==> src/rtl/mem_access_stage_if.sv <==
// mem_access_stage_if: execute-side inputs, data bus and writeback signals of
// the load/store stage. "master" is the stage's view, "slave" is the view of
// the surrounding pipeline and memory.
interface mem_access_stage_if #(
    parameter int unsigned ADDR_W = 32
);
    // execute side
    logic              in_valid;
    logic              in_ready;
    logic              mem_read;
    logic              mem_write;
    logic [2:0]        funct3;
    logic [31:0]       mem_addr;
    logic [31:0]       mem_wdata;
    logic [31:0]       alu_result;
    logic [4:0]        rd;
    logic              reg_write;
    // data bus
    logic              dbus_req;
    logic              dbus_we;
    logic [ADDR_W-1:0] dbus_addr;
    logic [31:0]       dbus_wdata;
    logic [3:0]        dbus_wstrb;
    logic              dbus_gnt;
    logic              dbus_rvalid;
    logic [31:0]       dbus_rdata;
    // writeback side
    logic              wb_valid;
    logic              wb_ready;
    logic [4:0]        wb_rd;
    logic              wb_reg_write;
    logic [31:0]       wb_data;
    logic              misalign;
    logic              bus_err;

    modport master (
        input  in_valid, mem_read, mem_write, funct3, mem_addr, mem_wdata,
               alu_result, rd, reg_write, dbus_gnt, dbus_rvalid, dbus_rdata,
               wb_ready,
        output in_ready, dbus_req, dbus_we, dbus_addr, dbus_wdata, dbus_wstrb,
               wb_valid, wb_rd, wb_reg_write, wb_data, misalign, bus_err
    );

    modport slave (
        output in_valid, mem_read, mem_write, funct3, mem_addr, mem_wdata,
               alu_result, rd, reg_write, dbus_gnt, dbus_rvalid, dbus_rdata,
               wb_ready,
        input  in_ready, dbus_req, dbus_we, dbus_addr, dbus_wdata, dbus_wstrb,
               wb_valid, wb_rd, wb_reg_write, wb_data, misalign, bus_err
    );
endinterface

==> src/rtl/mem_access_stage.sv <==
// mem_access_stage: load/store stage between execute and writeback.
// Runs one data-bus transaction per load/store, aligns byte lanes,
// sign/zero-extends load data and holds one registered result for writeback.
// Build option: define MEM_TIMEOUT_EN to add a bus watchdog that abandons a
// transaction after TIMEOUT_CYCLES and reports bus_err.
module mem_access_stage #(
    parameter int unsigned ADDR_W         = 32,
    parameter int unsigned TIMEOUT_CYCLES = 255
) (
    input  logic               clk,
    input  logic               rst,
    mem_access_stage_if.master bus
);

    typedef enum logic [1:0] {IDLE, REQ, WAIT, RESP} state_t;
    typedef enum logic [1:0] {SZ_BYTE, SZ_HALF, SZ_WORD} sz_t;

    state_t      state_q, state_d;

    // captured instruction
    logic [31:0] addr_q;
    logic        we_q;
    sz_t         size_q;
    logic        uns_q;
    logic [31:0] wdata_q;
    logic [3:0]  wstrb_q;
    logic [4:0]  rd_q;

    // writeback result
    logic [31:0] wb_data_q;
    logic        wb_regw_q;
    logic        misalign_q;
    logic        bus_err_q;

    logic        in_ready;
    logic        accept;
    logic        is_mem;
    logic        mis_in;
    sz_t         size_in;
    logic [31:0] st_wdata;
    logic [3:0]  st_wstrb;
    logic [7:0]  lane_b;
    logic [15:0] lane_h;
    logic [31:0] load_ext;
    logic        load_done;
    logic        tmo_hit;
    logic        timeout_fire;
    logic        dbus_active;
    logic        wb_active;

    assign wb_active   = (state_q == RESP);
    assign dbus_active = (state_q == REQ);
    assign in_ready    = (state_q == IDLE) && !wb_active;
    assign accept      = bus.in_valid && in_ready;
    assign is_mem      = bus.mem_read || bus.mem_write;

    // Access size decode; anything that is not a byte or half form is a word.
    always_comb begin
        case (bus.funct3)
            3'b000, 3'b100: size_in = SZ_BYTE;
            3'b001, 3'b101: size_in = SZ_HALF;
            default:        size_in = SZ_WORD;
        endcase
    end

    assign mis_in = is_mem &&
                    (((size_in == SZ_HALF) && bus.mem_addr[0]) ||
                     ((size_in == SZ_WORD) && (bus.mem_addr[1:0] != 2'b00)));

    // Store lane replication and byte enables, computed at accept.
    always_comb begin
        st_wdata = '0;
        st_wstrb = 4'b0000;
        if (bus.mem_write) begin
            case (size_in)
                SZ_BYTE: begin
                    st_wdata = {4{bus.mem_wdata[7:0]}};
                    st_wstrb = 4'b0001 << bus.mem_addr[1:0];
                end
                SZ_HALF: begin
                    st_wdata = {2{bus.mem_wdata[15:0]}};
                    st_wstrb = 4'b0011 << bus.mem_addr[1:0];
                end
                default: begin
                    st_wdata = bus.mem_wdata;
                    st_wstrb = 4'b1111;
                end
            endcase
        end
    end

    // Load lane select and sign/zero extension of the returned word.
    always_comb begin
        lane_b = '0;
        case (addr_q[1:0])
            2'd0: lane_b = bus.dbus_rdata[7:0];
            2'd1: lane_b = bus.dbus_rdata[15:8];
            2'd2: lane_b = bus.dbus_rdata[23:16];
            2'd3: lane_b = bus.dbus_rdata[31:24];
        endcase
        lane_h = addr_q[1] ? bus.dbus_rdata[31:16] : bus.dbus_rdata[15:0];
        case (size_q)
            SZ_BYTE: load_ext = uns_q ? {24'h0, lane_b} : {{24{lane_b[7]}}, lane_b};
            SZ_HALF: load_ext = uns_q ? {16'h0, lane_h} : {{16{lane_h[15]}}, lane_h};
            default: load_ext = bus.dbus_rdata;
        endcase
    end

`ifdef MEM_TIMEOUT_EN
    localparam int unsigned CNT_W = (TIMEOUT_CYCLES > 255) ? $clog2(TIMEOUT_CYCLES + 1) : 8;
    localparam logic [CNT_W-1:0] TMO_LIMIT = CNT_W'(TIMEOUT_CYCLES);

    logic [CNT_W-1:0] tmo_cnt_q;

    // Watchdog: zero outside a transaction (so zero on REQ entry), counts
    // through REQ and WAIT.
    always_ff @(posedge clk) begin
        if (rst) begin
            tmo_cnt_q <= '0;
        end else if ((state_q == REQ) || (state_q == WAIT)) begin
            tmo_cnt_q <= tmo_cnt_q + 1'b1;
        end else begin
            tmo_cnt_q <= '0;
        end
    end

    assign tmo_hit = (tmo_cnt_q == TMO_LIMIT);
`else
    logic unused_timeout_cfg;
    assign unused_timeout_cfg = (TIMEOUT_CYCLES != 0);
    assign tmo_hit = 1'b0;
`endif

    // Grant / read data win over a watchdog expiry in the same cycle.
    assign timeout_fire = tmo_hit && (((state_q == REQ) && !bus.dbus_gnt) ||
                                      ((state_q == WAIT) && !bus.dbus_rvalid));
    assign load_done    = (state_q == WAIT) && bus.dbus_rvalid;

    // State register.
    always_ff @(posedge clk) begin
        if (rst) begin
            state_q <= IDLE;
        end else begin
            state_q <= state_d;
        end
    end

    // Next-state logic.
    always_comb begin
        state_d = state_q;
        case (state_q)
            IDLE: begin
                if (accept) begin
                    state_d = (is_mem && !mis_in) ? REQ : RESP;
                end
            end
            REQ: begin
                if (bus.dbus_gnt) begin
                    state_d = we_q ? RESP : WAIT;
                end else if (timeout_fire) begin
                    state_d = RESP;
                end
            end
            WAIT: begin
                if (load_done || timeout_fire) begin
                    state_d = RESP;
                end
            end
            RESP: begin
                if (bus.wb_ready) begin
                    state_d = IDLE;
                end
            end
            default: state_d = IDLE;
        endcase
    end

    // Instruction capture and writeback result registers.
    always_ff @(posedge clk) begin
        if (rst) begin
            addr_q     <= '0;
            we_q       <= 1'b0;
            size_q     <= SZ_BYTE;
            uns_q      <= 1'b0;
            wdata_q    <= '0;
            wstrb_q    <= '0;
            rd_q       <= '0;
            wb_data_q  <= '0;
            wb_regw_q  <= 1'b0;
            misalign_q <= 1'b0;
            bus_err_q  <= 1'b0;
        end else begin
            if (accept) begin
                addr_q     <= bus.mem_addr;
                we_q       <= bus.mem_write;
                size_q     <= size_in;
                uns_q      <= bus.funct3[2];
                wdata_q    <= st_wdata;
                wstrb_q    <= st_wstrb;
                rd_q       <= bus.rd;
                wb_data_q  <= mis_in ? bus.mem_addr : bus.alu_result;
                wb_regw_q  <= bus.reg_write && (bus.rd != 5'd0) && !mis_in && !bus.mem_write;
                misalign_q <= mis_in;
                bus_err_q  <= 1'b0;
            end
            if (load_done) begin
                wb_data_q <= load_ext;
            end
            if (timeout_fire) begin
                bus_err_q <= 1'b1;
                wb_regw_q <= 1'b0;
            end
        end
    end

    assign bus.in_ready     = in_ready;

    assign bus.dbus_req     = dbus_active;
    assign bus.dbus_we      = dbus_active && we_q;
    assign bus.dbus_addr    = dbus_active ? {addr_q[ADDR_W-1:2], 2'b00} : '0;
    assign bus.dbus_wdata   = dbus_active ? wdata_q : '0;
    assign bus.dbus_wstrb   = dbus_active ? wstrb_q : '0;

    assign bus.wb_valid     = wb_active;
    assign bus.wb_rd        = wb_active ? rd_q : '0;
    assign bus.wb_reg_write = wb_active && wb_regw_q;
    assign bus.wb_data      = wb_active ? wb_data_q : '0;
    assign bus.misalign     = wb_active && misalign_q;
    assign bus.bus_err      = wb_active && bus_err_q;

endmodule

==> src/flat_wrapper.sv <==
// flat-port wrapper written by rule: the top's interface ports become plain ports
module mem_access_stage_flat 
#(
    parameter int unsigned ADDR_W         = 32,
    parameter int unsigned TIMEOUT_CYCLES = 255
)
  (clk, rst, bus_in_valid, bus_mem_read, bus_mem_write, bus_funct3, bus_mem_addr, bus_mem_wdata, bus_alu_result, bus_rd, bus_reg_write, bus_dbus_gnt, bus_dbus_rvalid, bus_dbus_rdata, bus_wb_ready, bus_in_ready, bus_dbus_req, bus_dbus_we, bus_dbus_addr, bus_dbus_wdata, bus_dbus_wstrb, bus_wb_valid, bus_wb_rd, bus_wb_reg_write, bus_wb_data, bus_misalign, bus_bus_err);
  mem_access_stage_if #(.ADDR_W(ADDR_W)) bus_i ();
  input  logic clk;
  input  logic rst;
  input wire logic [$bits(bus_i.in_valid)-1:0] bus_in_valid;
  input wire logic [$bits(bus_i.mem_read)-1:0] bus_mem_read;
  input wire logic [$bits(bus_i.mem_write)-1:0] bus_mem_write;
  input wire logic [$bits(bus_i.funct3)-1:0] bus_funct3;
  input wire logic [$bits(bus_i.mem_addr)-1:0] bus_mem_addr;
  input wire logic [$bits(bus_i.mem_wdata)-1:0] bus_mem_wdata;
  input wire logic [$bits(bus_i.alu_result)-1:0] bus_alu_result;
  input wire logic [$bits(bus_i.rd)-1:0] bus_rd;
  input wire logic [$bits(bus_i.reg_write)-1:0] bus_reg_write;
  input wire logic [$bits(bus_i.dbus_gnt)-1:0] bus_dbus_gnt;
  input wire logic [$bits(bus_i.dbus_rvalid)-1:0] bus_dbus_rvalid;
  input wire logic [$bits(bus_i.dbus_rdata)-1:0] bus_dbus_rdata;
  input wire logic [$bits(bus_i.wb_ready)-1:0] bus_wb_ready;
  output wire logic [$bits(bus_i.in_ready)-1:0] bus_in_ready;
  output wire logic [$bits(bus_i.dbus_req)-1:0] bus_dbus_req;
  output wire logic [$bits(bus_i.dbus_we)-1:0] bus_dbus_we;
  output wire logic [$bits(bus_i.dbus_addr)-1:0] bus_dbus_addr;
  output wire logic [$bits(bus_i.dbus_wdata)-1:0] bus_dbus_wdata;
  output wire logic [$bits(bus_i.dbus_wstrb)-1:0] bus_dbus_wstrb;
  output wire logic [$bits(bus_i.wb_valid)-1:0] bus_wb_valid;
  output wire logic [$bits(bus_i.wb_rd)-1:0] bus_wb_rd;
  output wire logic [$bits(bus_i.wb_reg_write)-1:0] bus_wb_reg_write;
  output wire logic [$bits(bus_i.wb_data)-1:0] bus_wb_data;
  output wire logic [$bits(bus_i.misalign)-1:0] bus_misalign;
  output wire logic [$bits(bus_i.bus_err)-1:0] bus_bus_err;
  assign bus_i.in_valid = bus_in_valid;
  assign bus_i.mem_read = bus_mem_read;
  assign bus_i.mem_write = bus_mem_write;
  assign bus_i.funct3 = bus_funct3;
  assign bus_i.mem_addr = bus_mem_addr;
  assign bus_i.mem_wdata = bus_mem_wdata;
  assign bus_i.alu_result = bus_alu_result;
  assign bus_i.rd = bus_rd;
  assign bus_i.reg_write = bus_reg_write;
  assign bus_i.dbus_gnt = bus_dbus_gnt;
  assign bus_i.dbus_rvalid = bus_dbus_rvalid;
  assign bus_i.dbus_rdata = bus_dbus_rdata;
  assign bus_i.wb_ready = bus_wb_ready;
  assign bus_in_ready = bus_i.in_ready;
  assign bus_dbus_req = bus_i.dbus_req;
  assign bus_dbus_we = bus_i.dbus_we;
  assign bus_dbus_addr = bus_i.dbus_addr;
  assign bus_dbus_wdata = bus_i.dbus_wdata;
  assign bus_dbus_wstrb = bus_i.dbus_wstrb;
  assign bus_wb_valid = bus_i.wb_valid;
  assign bus_wb_rd = bus_i.wb_rd;
  assign bus_wb_reg_write = bus_i.wb_reg_write;
  assign bus_wb_data = bus_i.wb_data;
  assign bus_misalign = bus_i.misalign;
  assign bus_bus_err = bus_i.bus_err;
  mem_access_stage #(.ADDR_W(ADDR_W), .TIMEOUT_CYCLES(TIMEOUT_CYCLES)) u_core (.clk(clk), .rst(rst), .bus(bus_i));
endmodule
==> config.mk <==
export PLATFORM = ihp-sg13g2
export DESIGN_NAME = mem_access_stage_flat
export DESIGN_NICKNAME = d
export VERILOG_FILES = /design/src/rtl/mem_access_stage_if.sv /design/src/rtl/mem_access_stage.sv /design/src/flat_wrapper.sv
export SDC_FILE = /design/constraint.sdc
export NUM_CORES = 1
export LEC_CHECK = 0
export BUFFER_PORTS_ARGS = -buffer_cell sg13g2_buf_1
export CORE_MARGIN = 20
export CORE_UTILIZATION = 53
export CTS_BUF_LIST = sg13g2_buf_16
export DETAILED_ROUTE_END_ITERATION = 12
export PLACE_DENSITY = 0.83
export RECOVER_POWER = 50
export SYNTH_ARGS = -nofsm -noshare
export SYNTH_HDL_FRONTEND = slang
export SYNTH_SLANG_ARGS = --single-unit
export TNS_END_PERCENT = 30
==> constraint.sdc <==
create_clock -name clk -period 1.2 [get_ports clk]
set_input_delay 0.24 -clock clk [delete_from_list [all_inputs] [get_ports clk]]
set_output_delay 0.24 -clock clk [all_outputs]
set_load 0.005 [all_outputs]
* After elaboration in Yosys (flattened, before gate mapping)
Index checks and enable logic that the tools add are counted.
** Word-level totals
- Flip-flop bits (word level) :: 113
- Input port bits :: 145
- Output and inout bits :: 112
- Word-level logic and storage cells :: 83
** Operators by class
- Eq/ne operators :: 16
- Shifts and indexed selects :: 2
- Muxes and demuxes :: 25
- Reduce and logical (&&, ||, !) cells :: 29
** Operator list (number)
- $mux 32 :: 9
- $pmux 32 s2 :: 2
- $pmux 8 s4 :: 1
- $mux 16 :: 1
- $logic_and 1x1->1 :: 13
- $eq 2x2->1 const B :: 5
- $mux 2 :: 5
- $eq 2x1->1 const B :: 4
- $logic_not 2->1 :: 4
- $mux 4 :: 2
- $pmux 2 s4 :: 1
- $pmux 4 s2 :: 1
- $eq 3x3->1 const B :: 2
- $mux 5 :: 1
- $reduce_bool 5->1 :: 1
- $ne 2x1->1 const B :: 2
- $ne 2x2->1 const B :: 2
- $pmux 2 s2 :: 1
- $reduce_and 4->1 :: 1
- $reduce_bool 2->1 :: 2
- $reduce_or 2->1 :: 2
- $shl 1x2->4 const A :: 1
- $shl 2x2->4 const A :: 1
- $eq 3x1->1 const B :: 1
- 4 further kinds :: 7

* Longest topological paths before layout
Gate-level depths: netlist of run 1.
- Depth in word-level cells :: 12
- Depth in mapped cells :: 9
- Gate-level depth less buffers :: 5

* Worst setup path before layout of run 1
No wires, ideal clock.
- Path type :: in2reg
- Start point :: in bus_mem_addr[0]
- End point :: reg u_core.wb_data_q[21]
- Library setup time :: 127 ps
- Arrival time :: 966 ps
- Required time :: 1073 ps
- Slack :: 108 ps
- Stages on the path :: 8
- Buffers on the path :: 3
- Cell sequence :: buf_8 > o21ai_1 > a21oi_2 > buf_8 > buf_8 > mux2_1 > nand2_1 > a21oi_2
** On the way
- Word-level cells in the longest chain between the ends :: 7
- Elaborated cells between the ends (all ways) :: 8
- Those cells by class :: mux (3); reduce/logical (5)
** RTL lines
- from (decl) :: line flat_wrapper.sv:15 : input wire logic [$bits(bus_i.mem_addr)-1:0] bus_mem_addr;
- $reduce_bool 2->1 :: line mem_access_stage.sv:68 : ((size_in == SZ_WORD) && (bus.mem_addr[1:0] != 2'b00)));
- $logic_and 1x1->1 :: line mem_access_stage.sv:68
- $logic_or 1x1->1 (*) :: line mem_access_stage.sv:67 : (((size_in == SZ_HALF) && bus.mem_addr[0]) ||
- $logic_and 1x1->1 (*) :: line mem_access_stage.sv:66 : assign mis_in = is_mem &&
- $mux 32 (*) :: line mem_access_stage.sv:201 : wb_data_q <= mis_in ? bus.mem_addr : bus.alu_result;
- $mux 32 (*) :: line mem_access_stage.sv:193 : if (accept) begin
- $mux 32 (*) :: line mem_access_stage.sv:206 : if (load_done) begin
- to (signal assigned) :: line mem_access_stage.sv:201
- to (signal assigned) :: line mem_access_stage.sv:207 : wb_data_q <= load_ext;
- to (decl) :: line mem_access_stage.sv:30 : logic [31:0] wb_data_q;
Mark *: on every way between the ends. The rest lies on a longest branch, timed or not. The select of a mux whose other input is x is not followed.
A chain may end at the register's enable or synchronous reset.

* Worst setup path after layout of run 1
- Start point :: reg u_core.state_q[0]
- End point :: out bus_dbus_wdata[10]
** On the way
- Word-level cells in the longest chain between the ends :: 2
** RTL lines
- from (decl) :: line mem_access_stage.sv:18 : state_t state_q, state_d;
- from (signal assigned) :: line mem_access_stage.sv:144 : state_q <= state_d;
- $eq 2x1->1 :: line mem_access_stage.sv:52 : assign dbus_active = (state_q == REQ);
- $mux 32 :: line mem_access_stage.sv:221 : assign bus.dbus_wdata = dbus_active ? wdata_q : '0;
- to (decl) :: line flat_wrapper.sv:28 : output wire logic [$bits(bus_i.dbus_wdata)-1:0] bus_dbus_wdata;
Every way passes these cells.

==> summary.md, run 1 <==
| Metric | Value |
|---|---|
| Failing checks | `max-fanout violations, negative setup slack` |
| Cell count of the worst hold path | `3` |
| Crit start category | `flop` |
| Pwr dens | `approximately 840 nW/µm²` |
| Worst-Margin Slew | `roughly 0.20 ns` |
| Setup crit end kind | `output pin` |
| Clock Sinks | `~110` |
| Slew margin rel. | `0.9211` |
| Max Buffers Root-to-Sink | `3` |
| Clk slew on worst S/H paths | `0.02 ns` |
| Initial DRC count | `580` |
| Cts hold-fix bufs | `0` |
| Crit Path Class | `flop to output pin` |
| Maxcap violations | `0` |
| Initial antenna violation count | `0` |
| Synth Area per Inst | `~15 µm²` |
| WL/cell | `about 28 µm` |
| Tapcells | `0` |
| Root Buffer | `buf_16` |
| RSZ-0062 raised after global routing | `yes` |
| H-tree depth | `5` |
| Max-slew violations | `0` |
| Final hold vios | `0` |
| Die area | `about 38000 µm²` |
| Worst path required time | `around 0.96 ns` |
| Worst R2R Start | `u_core.state_q[0]$_SDFFE_PP0P_` |
| Worst path arrival time | `1.06 ns` |
| Most common cell in the netlist | `nand2_1` |
| Core area | `roughly 23000 µm²` |
| Main area contributors after synthesis | `dfrbpq_1 44%, and2_1 8.5%, nand2_1 6.9%` |
| Die Y | `~190 µm` |
| Max Clock Freq | `between 700 and 800 MHz` |
| Setup_tns | `-5.993 ns` |
| Total track usage | `0.1312` |
| Final setup fails | `~100` |
| Fin area | `about 19000 µm²` |
| # DRC | `0` |
| Synth area leader | `dfrbpq_1` |
| Final period utilization | `1.082` |
| Largest net degree at the start of global routing | `17` |
| Synthesized area | `12530 µm²` |
| Yosys top cell area share | `0.4417` |
| Drt pass-1 iters | `4` |
| DP Wirelength | `about 29000 µm` |
| Synth Register Bits | `113` |
| Via density | `5.794` |
| Total gr overflow | `0` |
| Starting Density | `0.5535` |
| Io pins | `about 260` |
| Share of layout cells above drive strength 1 | `0.1815` |
| Distinct cell type count after synthesis | `28` |
| Cell row count | `39` |
| Antenna viol nets, final | `0` |
| Hold Crit Start | `bus_funct3[2]` |
| Yosys warns | `1` |
| Die W | `193.8 µm` |
| Total wire length | `approximately 37000 µm` |
| CP max FO | `8` |
| N_diodes | `0` |
| Synth cell count leaders | `120 x nand2_1, 118 x and2_1, 113 x dfrbpq_1` |
| Status | `complete, but fails checks` |
| Post-synthesis sequential area ratio | `0.4417` |
| First-pass GRT wire length | `between 50000 and 60000 µm` |
| Static leakage | `~430 nW` |
| Worst setup margin | `-0.09890 ns` |
| Clock Skew | `0.008236 ns` |
| TritonCTS Buffers | `49` |
| Max-fanout violation count | `1` |
| Port Buffers | `approximately 250` |
| Vias in the first global route | `between 7000 and 8000` |
| FF-to-FF End | `u_core.wdata_q[28]$_SDFFE_PP0P_` |
| Hold endpoint | `u_core.uns_q$_SDFFE_PP0P_` |
| CTS tree | `built` |
| Cells after Synth | `between 800 and 900` |
| Via Count | `roughly 7600` |
| Area post-placement | `about 16000 µm²` |
| Setup WS pre-CTS | `-0.04338 ns` |
| Register-to-Register Path Depth | `8` |
| RePlAce Congestion | `0.5638` |
| Main synth FF type | `dfrbpq_1` |
| P&R area growth vs syn | `47.86%` |
| Nets | `approximately 1400` |
| Post-layout minimum cycle time | `roughly 1.3 ns` |
| Peak VDD IR | `just under 20000 µV` |
| R2r setup slk | `-0.02 ns` |
| Clock Latency Late Sink | `approximately 0.29 ns` |
| Hold Path Class | `input pin to flop` |
## critical path: stages (launching register included)
cell and delay, ns:
dfrbpq_2 0.19, nor2b_2 0.16, buf_8 0.14, buf_2 0.10
and2_1 0.10, buf_1 0.08
## cells in the final DEF (no fill, tap or decap), drive strengths merged
cell type / netlist / routed
nand2b: 3 / 3
dfrbpq: 113 / 113
inv: 3 / 18
a22oi: 43 / 43
or2: 2 / 2
nand3: 20 / 20
buf: 86 / 443
or3: 1 / 1
a221oi: 23 / 23
mux2: 44 / 44
a21oi: 107 / 107
nor4: 10 / 10
and2: 118 / 118
tielo: 1 / 3
a21o: 18 / 18
nor2: 51 / 51
nand3b: 2 / 2
nand2: 120 / 120
o21ai: 25 / 25
tiehi: 1 / 113
nor2b: 29 / 29
## worst max path at each step
stage	start	endpoint	slack (ns)	cells after the start
3_5_place_dp	bus_mem_addr[0]	u_core.wb_data_q[27]$_SDFFE_PP0P_	-0.04	8
4_1_cts	u_core.state_q[0]$_SDFFE_PP0P_	bus_dbus_we	-0.08	5
6_report	u_core.state_q[0]$_SDFFE_PP0P_	bus_dbus_wdata[10]	-0.1	5
2_1_floorplan	bus_mem_addr[0]	u_core.wb_data_q[21]$_SDFFE_PP0P_	0.11	8
5_1_grt	u_core.state_q[0]$_SDFFE_PP0P_	bus_dbus_wdata[30]	-0.18	5
3_3_place_gp	bus_mem_addr[0]	u_core.wb_data_q[28]$_SDFFE_PP0P_	-0.01	8
## cell families (layout without fill, tap and decap cells)
family / after synthesis / after routing / share of synthesized area
muxes: 44 / 44 / 0.06370
AOI/OAI and AO/OA: 216 / 216 / 0.1829
DFF: 113 / 113 / 0.4417
buffers and inverters: 89 / 461 / 0.07471
and+or+nand+nor: 356 / 356 / 0.2358
other: 2 / 116 / 0.001158
## cell type report
cell class | instances | area (µm²)
clock buffers | 49 | 2223
clock inverters | 15 | 81.65
fillers | 872 | 4111
inverters | 3 | 18.14
multi-input cells | 616 | 6078
flip-flops and latches | 113 | 5539
tie cells | 116 | 841.9
repair buffers | 394 | 3750
## sequential cells by signal, indices dropped and copies added (netlist names)
signal             flops
u_core.addr_q         32
u_core.wb_data_q      32
u_core.wdata_q        32
u_core.rd_q            5
u_core.wstrb_q         4
u_core.size_q          2
u_core.state_q         2
u_core.misalign_q      1
u_core.uns_q           1
u_core.wb_regw_q       1
u_core.we_q            1
## metrics by stage
step	total power, mW	util	instances	hold WS [ns]
6_report	15.64	0.8184	1306	0.1303
5_1_grt	16.06	0.8184	1306	0.1205
4_1_cts	15.52	0.8112	1305	0.1103
3_5_place_dp	7.473	0.6902	1237	0.2898
3_3_place_gp	7.413	0.6902	1237	0.2827
2_1_floorplan	6.842	-	934	0.2721
## repair_timing
action	CTS	global route
gates resized for setup	118	46
setup buffers	4	1
setup endpoints to repair	110	210
pin swaps	5	17
## routing by layer
layer	wire [µm]	track usage	up-vias
Metal1	-	-	3743
Metal2	18820	0.3382	3473
Metal3	15950	0.1983	349
Metal4	2288	0.004187	2
Metal5	5	0	-
## power by group
group / total [mW] / switching [mW] / internal [mW]
sequential: 5.72 / 0.139 / 5.58
combinational: 2.02 / 1.06 / 0.957
clock: 7.89 / 1.95 / 5.94
total: 15.6 / 3.15 / 12.5
No activity file was read; power rests on OpenSTA's default activity.
==> inputs of run 2 (changes only) <==
--- a/config.mk
+++ b/config.mk
@@ -13,4 +13,5 @@
 export PLACE_DENSITY = 0.83
 export RECOVER_POWER = 50
+export SETUP_SLACK_MARGIN = 0.5
 export SYNTH_ARGS = -nofsm -noshare
 export SYNTH_HDL_FRONTEND = slang
==> constraint.sdc (replaced) <==
create_clock -name clk -period 1.2 [get_ports clk]
set_input_delay 0.36 -clock clk [delete_from_list [all_inputs] [get_ports clk]]
set_output_delay 0.36 -clock clk [all_outputs]
set_load 0.005 [all_outputs]
==> run 2 against run 1 <==
  * The run still ends with max-fanout violations, negative setup slack unresolved
  * Combinational power is 17% higher
  * Setup slack worse by 0.15 ns
  * Die area stayed put
  * Sequential share of layout area decreased by 1.1 points
  * Global-route usage is 0.16 points lower
  * Critical path depth is 1 higher
  * Critical endpoint is now bus_wb_data[10]
  * Largest power group unchanged
==> summary.md, run 2 (synthesis gave the netlist of run 1 again) <==
| Metric | Value |
|---|---|
| Crit start category | `flop` |
| CP max FO | `8 (unchanged)` |
| RePlAce Congestion | `0.5815 (+3.1%)` |
| CP max stage delay | `0.19 ns (about the same)` |
| Worst path required time | `0.84 ns (-0.12 ns)` |
| Failing checks | `max-fanout violations, negative setup slack` |
| Cell row count | `39 (unchanged)` |
| Total gr overflow | `0 (unchanged)` |
| Worst R2R Start | `u_core.state_q[0]$_SDFFE_PP0P_` |
| Area of the multi-input gates | `6156 µm² (+1.3%)` |
| Worst setup path end | `bus_wb_data[10]` |
| Die W | `193.8 µm (unchanged)` |
| Clock Sinks | `113 (unchanged)` |
| Worst path arrival time | `1.09 ns (+0.03 ns)` |
| Antenna viol nets, final | `0 (unchanged)` |
| Total track usage | `0.1296 (-0.001579)` |
| CP max stage cell | `dfrbpq_2` |
| R2r setup slk | `-0.12 ns (-0.10 ns)` |
| Filler cell count | `771 (-12%)` |
| Die area | `37550 µm² (unchanged)` |
| Worst Path Buf+Inv | `4 (+1)` |
| Final hold vios | `0 (unchanged)` |
| FF-to-FF End | `u_core.wdata_q[0]$_SDFFE_PP0P_` |
| Drt pass-1 iters | `5 (+1)` |
| Initial DRC count | `711 (+23%)` |
| Max-fanout violation count | `1 (unchanged)` |
| Nets | `1457 (+1.3%)` |
| Post-Layout Cell Count | `1325 (+1.5%)` |
| Utilization after layout | `0.8505 (+0.03205)` |
| Io pins | `257 (unchanged)` |
| H-tree depth | `5 (unchanged)` |
| Total wire length | `39400 µm (+6.3%)` |
| Final period utilization | `1.205 (+0.1231)` |
| WL/cell | `29.74 µm (+4.8%)` |
| Share of layout cells above drive strength 1 | `0.2128 (+0.03136)` |
| DP Wirelength | `28780 µm (+0.85%)` |
| Vias in the first global route | `7630 (+2.5%)` |
| Peak VDD IR | `34960 µV (+78%)` |
| RSZ-0062 raised after global routing | `yes` |
| CTS tree | `built` |
| Starting Density | `0.5535 (unchanged)` |
| Most frequent CP cell | `buf_16` |
| P&R area growth vs syn | `53.65%` |
| Clock Latency Late Sink | `0.29 ns (about the same)` |
| CP delay by family, top | `buffers and inverters` |
| Max-slew violations | `0 (unchanged)` |
| Max Clock Freq | `691.3 MHz (-10%)` |
| Tapcells | `0 (unchanged)` |
| Crit Path Class | `flop to output pin` |
| Final hold slack | `0.2552 ns (+0.1249 ns)` |
| First-pass GRT wire length | `54320 µm (-1.0%)` |
| Core area | `22640 µm² (unchanged)` |
| # DRC | `0 (unchanged)` |
| Setup crit start | `u_core.state_q[0]$_SDFFE_PP0P_` |
| Worst-Margin Slew | `0.2289 ns (+0.03106 ns)` |
| Clk slew on worst S/H paths | `0.02 ns (about the same)` |
| Maxcap violations | `0 (unchanged)` |
| Dpl cells | `1255 (+1.5%)` |
| Sequential Area | `5539 µm² (unchanged)` |
| Via Count | `7855 (+3.8%)` |
| Final setup fails | `177 (+75%)` |
| Initial antenna violation count | `0 (unchanged)` |
| TritonCTS Buffers | `49 (unchanged)` |
| Critical path depth | `6 (+1)` |
| Total power | `15.97 mW (+2.2%)` |
| Largest net degree at the start of global routing | `17 (unchanged)` |
| Worst-path cell chain | `buf_8, and2_2, buf_16, buf_16, and2_1, buf_1` |
| Most frequent cells in the layout | `224 x buf_1, 129 x buf_2, 116 x and2_1` |
| Static leakage | `414.3 nW (-4.0%)` |
| Root Buffer | `buf_16` |
| Largest regs | `u_core.addr_q: 32 flops, u_core.wb_data_q: 32 flops, u_core.wdata_q: 32 flops` |
| N_diodes | `0 (unchanged)` |
| Setup WS pre-CTS | `-0.1580 ns (-0.1146 ns)` |
| Worst setup margin | `-0.2466 ns (-0.1477 ns)` |
| Setup crit end kind | `output pin` |
| Clock Skew | `0.006290 ns (-0.001946 ns)` |
| Most common cell after layout, fill and taps aside | `buf_1` |
| Die Y | `193.8 µm (unchanged)` |
| Hold Path Class | `input pin to flop` |
| Post-layout minimum cycle time | `1.447 ns (+0.1477 ns)` |
| Register-to-Register Path Depth | `8 (unchanged)` |
| Status | `complete, but fails checks` |
| Pwr dens | `829.4 nW/µm² (-1.7%)` |
| Via density | `5.928 (+2.3%)` |
| Slew margin rel. | `0.9087 (-0.01239)` |
| Port Buffers | `253 (unchanged)` |
| Max Buffers Root-to-Sink | `3 (unchanged)` |
## run 2: per-stage QoR
stage	area (µm²)	setup TNS [ns]
after global routing	19260	-33.85
after floorplan	13660	0
after CTS	18640	-21.85
after global placement	15940	-3.338
final	19260	-23.29
after detailed placement	15940	-5.636
## run 2: worst register-to-register path, delay by kind of cell, from the launching register on
kind / cells / stage delay (ns)
flops: 1 / 0.19
compound gates: 1 / 0.12
simple gates: 3 / 0.50
buf+inv: 4 / 0.38
## run 2: layer usage
metal	routed length, µm	GRT usage
Metal2	19490	0.3303
Metal5	29	0
Metal4	3884	0.01400
Metal3	16000	0.1912
## run 2: area by class of cell
type,count,area share
Sequential cell,113,0.2876
Timing Repair Buffer,413,0.2284
Inverter,3,0.0009422
Tie cell,116,0.04372
Clock inverter,15,0.004240
Clock buffer,49,0.1154
Multi-Input combinational cell,616,0.3197
## run 2: worst min path at each step
| stage | startpoint | end | slack [ns] | cells past startpoint |
|---|---|---|---|---|
| CTS | bus_funct3[2] | u_core.uns_q$_SDFFE_PP0P_ | 0.23 | 3 |
| floorplan | u_core.wdata_q[0]$_SDFFE_PP0P_ | u_core.wdata_q[0]$_SDFFE_PP0P_ | 0.27 | 2 |
| finish | bus_funct3[2] | u_core.uns_q$_SDFFE_PP0P_ | 0.26 | 3 |
| global placement | u_core.wstrb_q[0]$_SDFFE_PP0P_ | u_core.wstrb_q[0]$_SDFFE_PP0P_ | 0.28 | 2 |
| detailed placement | u_core.addr_q[18]$_SDFFE_PP0P_ | u_core.addr_q[18]$_SDFFE_PP0P_ | 0.29 | 2 |
| global route | bus_funct3[2] | u_core.uns_q$_SDFFE_PP0P_ | 0.24 | 3 |
## run 2: timing repair
action                     4_1_cts  5_1_grt
setup endpoints to repair      222      222
setup buffers                    3        3
hold buffers                     0        0
pin swaps                       17       28
resized for setup              106       93
## run 2: where the power goes
part	internal [mW]	switching, mW	total, mW
registers	5.58	0.143	5.73
logic	1.20	1.15	2.36
clock network	5.94	1.95	7.89
total	12.7	3.25	16.0
==> inputs of run 3 (changes only) <==
- ABC_AREA: not set -> 1
- PLACE_DENSITY: 0.83 -> 0.82
==> run 3 against run 2 <==
  * The flow still finishes with violations (max-fanout violations, negative setup slack)
  * Fmax is 2.9% lower
  * Sequential power is 4.4% higher
  * Die area is 3.8% higher
  * Critical endpoint is now u_core.state_q[0]$_SDFFE_PP0P_
  * Highest routed layer unchanged
==> summary.md, run 3 <==
| Metric | Value |
|---|---|
| Pwr dens | `858.4 nW/µm² (+3.5%)` |
| # DRC | `0 (unchanged)` |
| TritonCTS Buffers | `49 (unchanged)` |
| Crit start category | `flop` |
| Static leakage | `414.5 nW (about the same)` |
| Worst setup margin | `-0.2899 ns (-0.04330 ns)` |
| Total wire length | `43750 µm (+11%)` |
| Die W | `197.4 µm (+1.9%)` |
| Most frequent cells in the layout | `248 x buf_1, 138 x nand2_1, 115 x buf_2` |
| Via density | `5.766 (-2.7%)` |
| Hold Crit Start | `bus_reg_write` |
| Metal4 Wirelength | `3528 µm (-9.2%)` |
| Peak VDD IR | `10890 µV (-69%)` |
| Post-Layout Cell Count | `1520 (+15%)` |
| Final setup fails | `199 (+12%)` |
| CTS tree | `built` |
| RSZ-0062 raised after global routing | `yes` |
| N_diodes | `0 (unchanged)` |
| Main synth FF type | `dfrbpq_1` |
| Die area | `38970 µm² (+3.8%)` |
| Post-synthesis sequential area ratio | `0.4215 (-0.02022)` |
| RePlAce Congestion | `0.5853 (+0.65%)` |
| Max-slew violations | `0 (unchanged)` |
| Cts hold-fix bufs | `0 (unchanged)` |
| Distinct cell type count after synthesis | `29 (+3.6%)` |
| Tapcells | `0 (unchanged)` |
| Worst-Margin Slew | `0.2312 ns (+0.002368 ns)` |
| Status | `complete, but fails checks` |
| Largest net degree at the start of global routing | `17 (unchanged)` |
| Hold Path Class | `input pin to flop` |
| Clock Latency Late Sink | `0.30 ns (about the same)` |
| Area post-placement | `16610 µm² (+4.2%)` |
| Crit Path Class | `flop to flop` |
| Sequential Power Share | `0.338 (-0.021)` |
| Yosys warns | `1 (unchanged)` |
| Final hold vios | `0 (unchanged)` |
| Clock Skew | `0.02202 ns (+0.01573 ns)` |
| Max-fanout violation count | `1 (unchanged)` |
| Max Clock Freq | `671.2 MHz (-2.9%)` |
| Slew margin rel. | `0.9078 (-0.0009440)` |
| Most common cell after layout, fill and taps aside | `buf_1` |
| FF-to-FF End | `u_core.state_q[0]$_SDFFE_PP0P_` |
| Share of layout cells above drive strength 1 | `0.2592 (+0.04638)` |
| Antenna viol nets, final | `0 (unchanged)` |
| H-tree depth | `5 (unchanged)` |
| CP max FO | `4 (-4)` |
| Routed length on Metal2 | `21910 µm (+12%)` |
| Part of the power in the clock network | `0.446 (-0.048)` |
| Yosys top cell area share | `0.4215 (-0.02022)` |
| Net Sw Frac | `0.2314 (+0.02821)` |
| WL/cell | `28.78 µm (-3.2%)` |
| Failing checks | `max-fanout violations, negative setup slack` |
| DP Wirelength | `30890 µm (+7.3%)` |
| DR WL Metal3 | `18280 µm (+14%)` |
| Total power | `17.70 mW (+11%)` |
| Cell row count | `40 (+2.6%)` |
| Clk slew on worst S/H paths | `0.02 ns (about the same)` |
| Die Y | `197.4 µm (+1.9%)` |
| Worst path required time | `1.37 ns (+0.53 ns)` |
| First-pass GRT wire length | `62340 µm (+15%)` |
| Synth Register Bits | `113 (unchanged)` |
| Final period utilization | `1.242 (+0.03608)` |
| Synthesized area | `13130 µm² (+4.8%)` |
| R2r setup slk | `-0.29 ns (-0.17 ns)` |
| Cells after Synth | `988 (+20%)` |
| Post-layout minimum cycle time | `1.490 ns (+0.04330 ns)` |
| Net Sw Power | `4.096 mW (+26%)` |
| Filler cell count | `776 (+0.65%)` |
| Fin area | `20620 µm² (+7.1%)` |
| Drt pass-1 iters | `4 (-1)` |
| Most common cell in the netlist | `nand2_1` |
| Worst R2R Start | `u_core.state_q[0]$_SDFFE_PP0P_` |
| Synth area leader | `dfrbpq_1` |
| Starting Density | `0.5534 (about the same)` |
| Main area contributors after synthesis | `dfrbpq_1 42%, nand2_1 8.9%, nor2_1 8.2%` |
| Total gr overflow | `0 (unchanged)` |
| Initial DRC count | `882 (+24%)` |
| Largest regs | `u_core.addr_q: 32 flops, u_core.wb_data_q: 32 flops, u_core.wdata_q: 32 flops` |
| Total track usage | `0.1421 (+0.01244)` |
| Root Buffer | `buf_16` |
| Cell count of the worst hold path | `3 (unchanged)` |
| Setup WS pre-CTS | `-0.1939 ns (-0.03589 ns)` |
| Initial antenna violation count | `0 (unchanged)` |
| Worst path arrival time | `1.66 ns (+0.57 ns)` |
| Port Buffers | `253 (unchanged)` |
| Via Count | `8765 (+12%)` |
| Max Buffers Root-to-Sink | `3 (unchanged)` |
| Final hold slack | `0.2699 ns (+0.01464 ns)` |
| Nets | `1652 (+13%)` |
| Vias in the first global route | `8370 (+9.7%)` |
| Clock Sinks | `113 (unchanged)` |
| Io pins | `257 (unchanged)` |
| Synth cell count leaders | `161 x nand2_1, 149 x nor2_1, 113 x dfrbpq_1` |
| Hold endpoint | `u_core.wb_regw_q$_SDFFE_PP0P_` |
| Logic pwr share | `0.216 (+0.068)` |
| Synth Area per Inst | `13.29 µm² (-13%)` |
| Pint | `13.60 mW (+6.9%)` |
| Setup crit end kind | `flop` |
| Register-to-Register Path Depth | `15 (+7)` |
| P&R area growth vs syn | `56.97%` |
| Dpl cells | `1426 (+14%)` |
| Maxcap violations | `0 (unchanged)` |
| Core area | `23730 µm² (+4.8%)` |
run 3: cell types whose count changed after synthesis, moves of 41 or more:
| cell | change |
|---|---|
| and2_1 | -117 |
| inv_1 | +67 |
| nand2_1 | +41 |
| nor2_1 | +100 |
| nor2b_1 | +46 |
| o21ai_1 | +48 |
run 3: through the flow:
step	utilization	setup TNS, ns
after floorplan	-	0
after global placement	0.6998	-2.872
after detailed placement	0.6998	-5.360
after CTS	0.8466	-15.72
after global routing	0.8687	-51.02
final	0.8687	-32.59
run 3: worst max-delay path, cell delays in order, from the launching register on:
cell and delay, ns:
dfrbpq_2 0.22, nand2_2 0.07, buf_1 0.08, buf_2 0.07
buf_1 0.06, buf_1 0.06, buf_2 0.07, buf_1 0.06
buf_1 0.07, buf_1 0.07, buf_1 0.06, buf_1 0.06
buf_2 0.08, o21ai_1 0.13, nand2_1 0.11, a21oi_2 0.07
run 3: what timing repair did:
item,in CTS,in global routing
setup buffers,23,7
resized for setup,199,82
setup endpoints to repair,222,222
pin swaps,45,16
run 3: per-layer routing:
metal	up-vias	global-route usage	share of wire
Metal1	4213	-	-
Metal2	4055	0.3699	0.50
Metal3	490	0.2105	0.42
Metal4	7	0.006827	0.081
Metal5	-	0	0.00053
run 3: kinds of logic (layout without fill, tap and decap cells):
group                  Yosys count  after routing  share of synthesized area
and+or+nand+nor                505            505                     0.3140
AOI/OAI and AO/OA              207            207                     0.1482
buffers and inverters          153            571                     0.1042
DFF                            113            113                     0.4215
muxes                            8              8                    0.01105
other                            2            116                   0.001105
run 3: worst max path at each step:
| stage | end | slack [ns] | from | cells past startpoint |
|---|---|---|---|---|
| 3_3_place_gp | u_core.wb_data_q[11]$_SDFFE_PP0P_ | -0.13 | bus_mem_write | 10 |
| 6_report | u_core.state_q[0]$_SDFFE_PP0P_ | -0.29 | u_core.state_q[0]$_SDFFE_PP0P_ | 15 |
| 3_5_place_dp | u_core.wb_data_q[19]$_SDFFE_PP0P_ | -0.19 | bus_mem_addr[0] | 10 |
| 2_1_floorplan | u_core.wb_data_q[0]$_SDFFE_PP0P_ | 0.09 | bus_mem_addr[0] | 9 |
| 4_1_cts | bus_dbus_wstrb[0] | -0.20 | u_core.state_q[0]$_SDFFE_PP0P_ | 7 |
| 5_1_grt | u_core.state_q[0]$_SDFFE_PP0P_ | -0.39 | u_core.state_q[0]$_SDFFE_PP0P_ | 15 |
run 3: cell type report:
type                    instances  area, µm²  share of cell area
multi-input cells             720       6713              0.3256
flip-flops and latches        113       5541              0.2688
repair buffers                431       4737              0.2298
clock buffers                  49       2223              0.1078
tie cells                     116      841.9             0.04083
inverters                      76      479.0             0.02323
clock inverters                15      81.65            0.003960
run 3: power groups by stage:
stage / combinational [mW] / sequential (mW) / clock (mW)
after floorplan: 2.05 / 5.93 / 0
after global placement: 2.70 / 5.97 / 0
after detailed placement: 2.76 / 5.99 / 0
after CTS: 3.37 / 5.97 / 7.87
after global routing: 4.10 / 6.01 / 8.11
final: 3.82 / 5.98 / 7.90
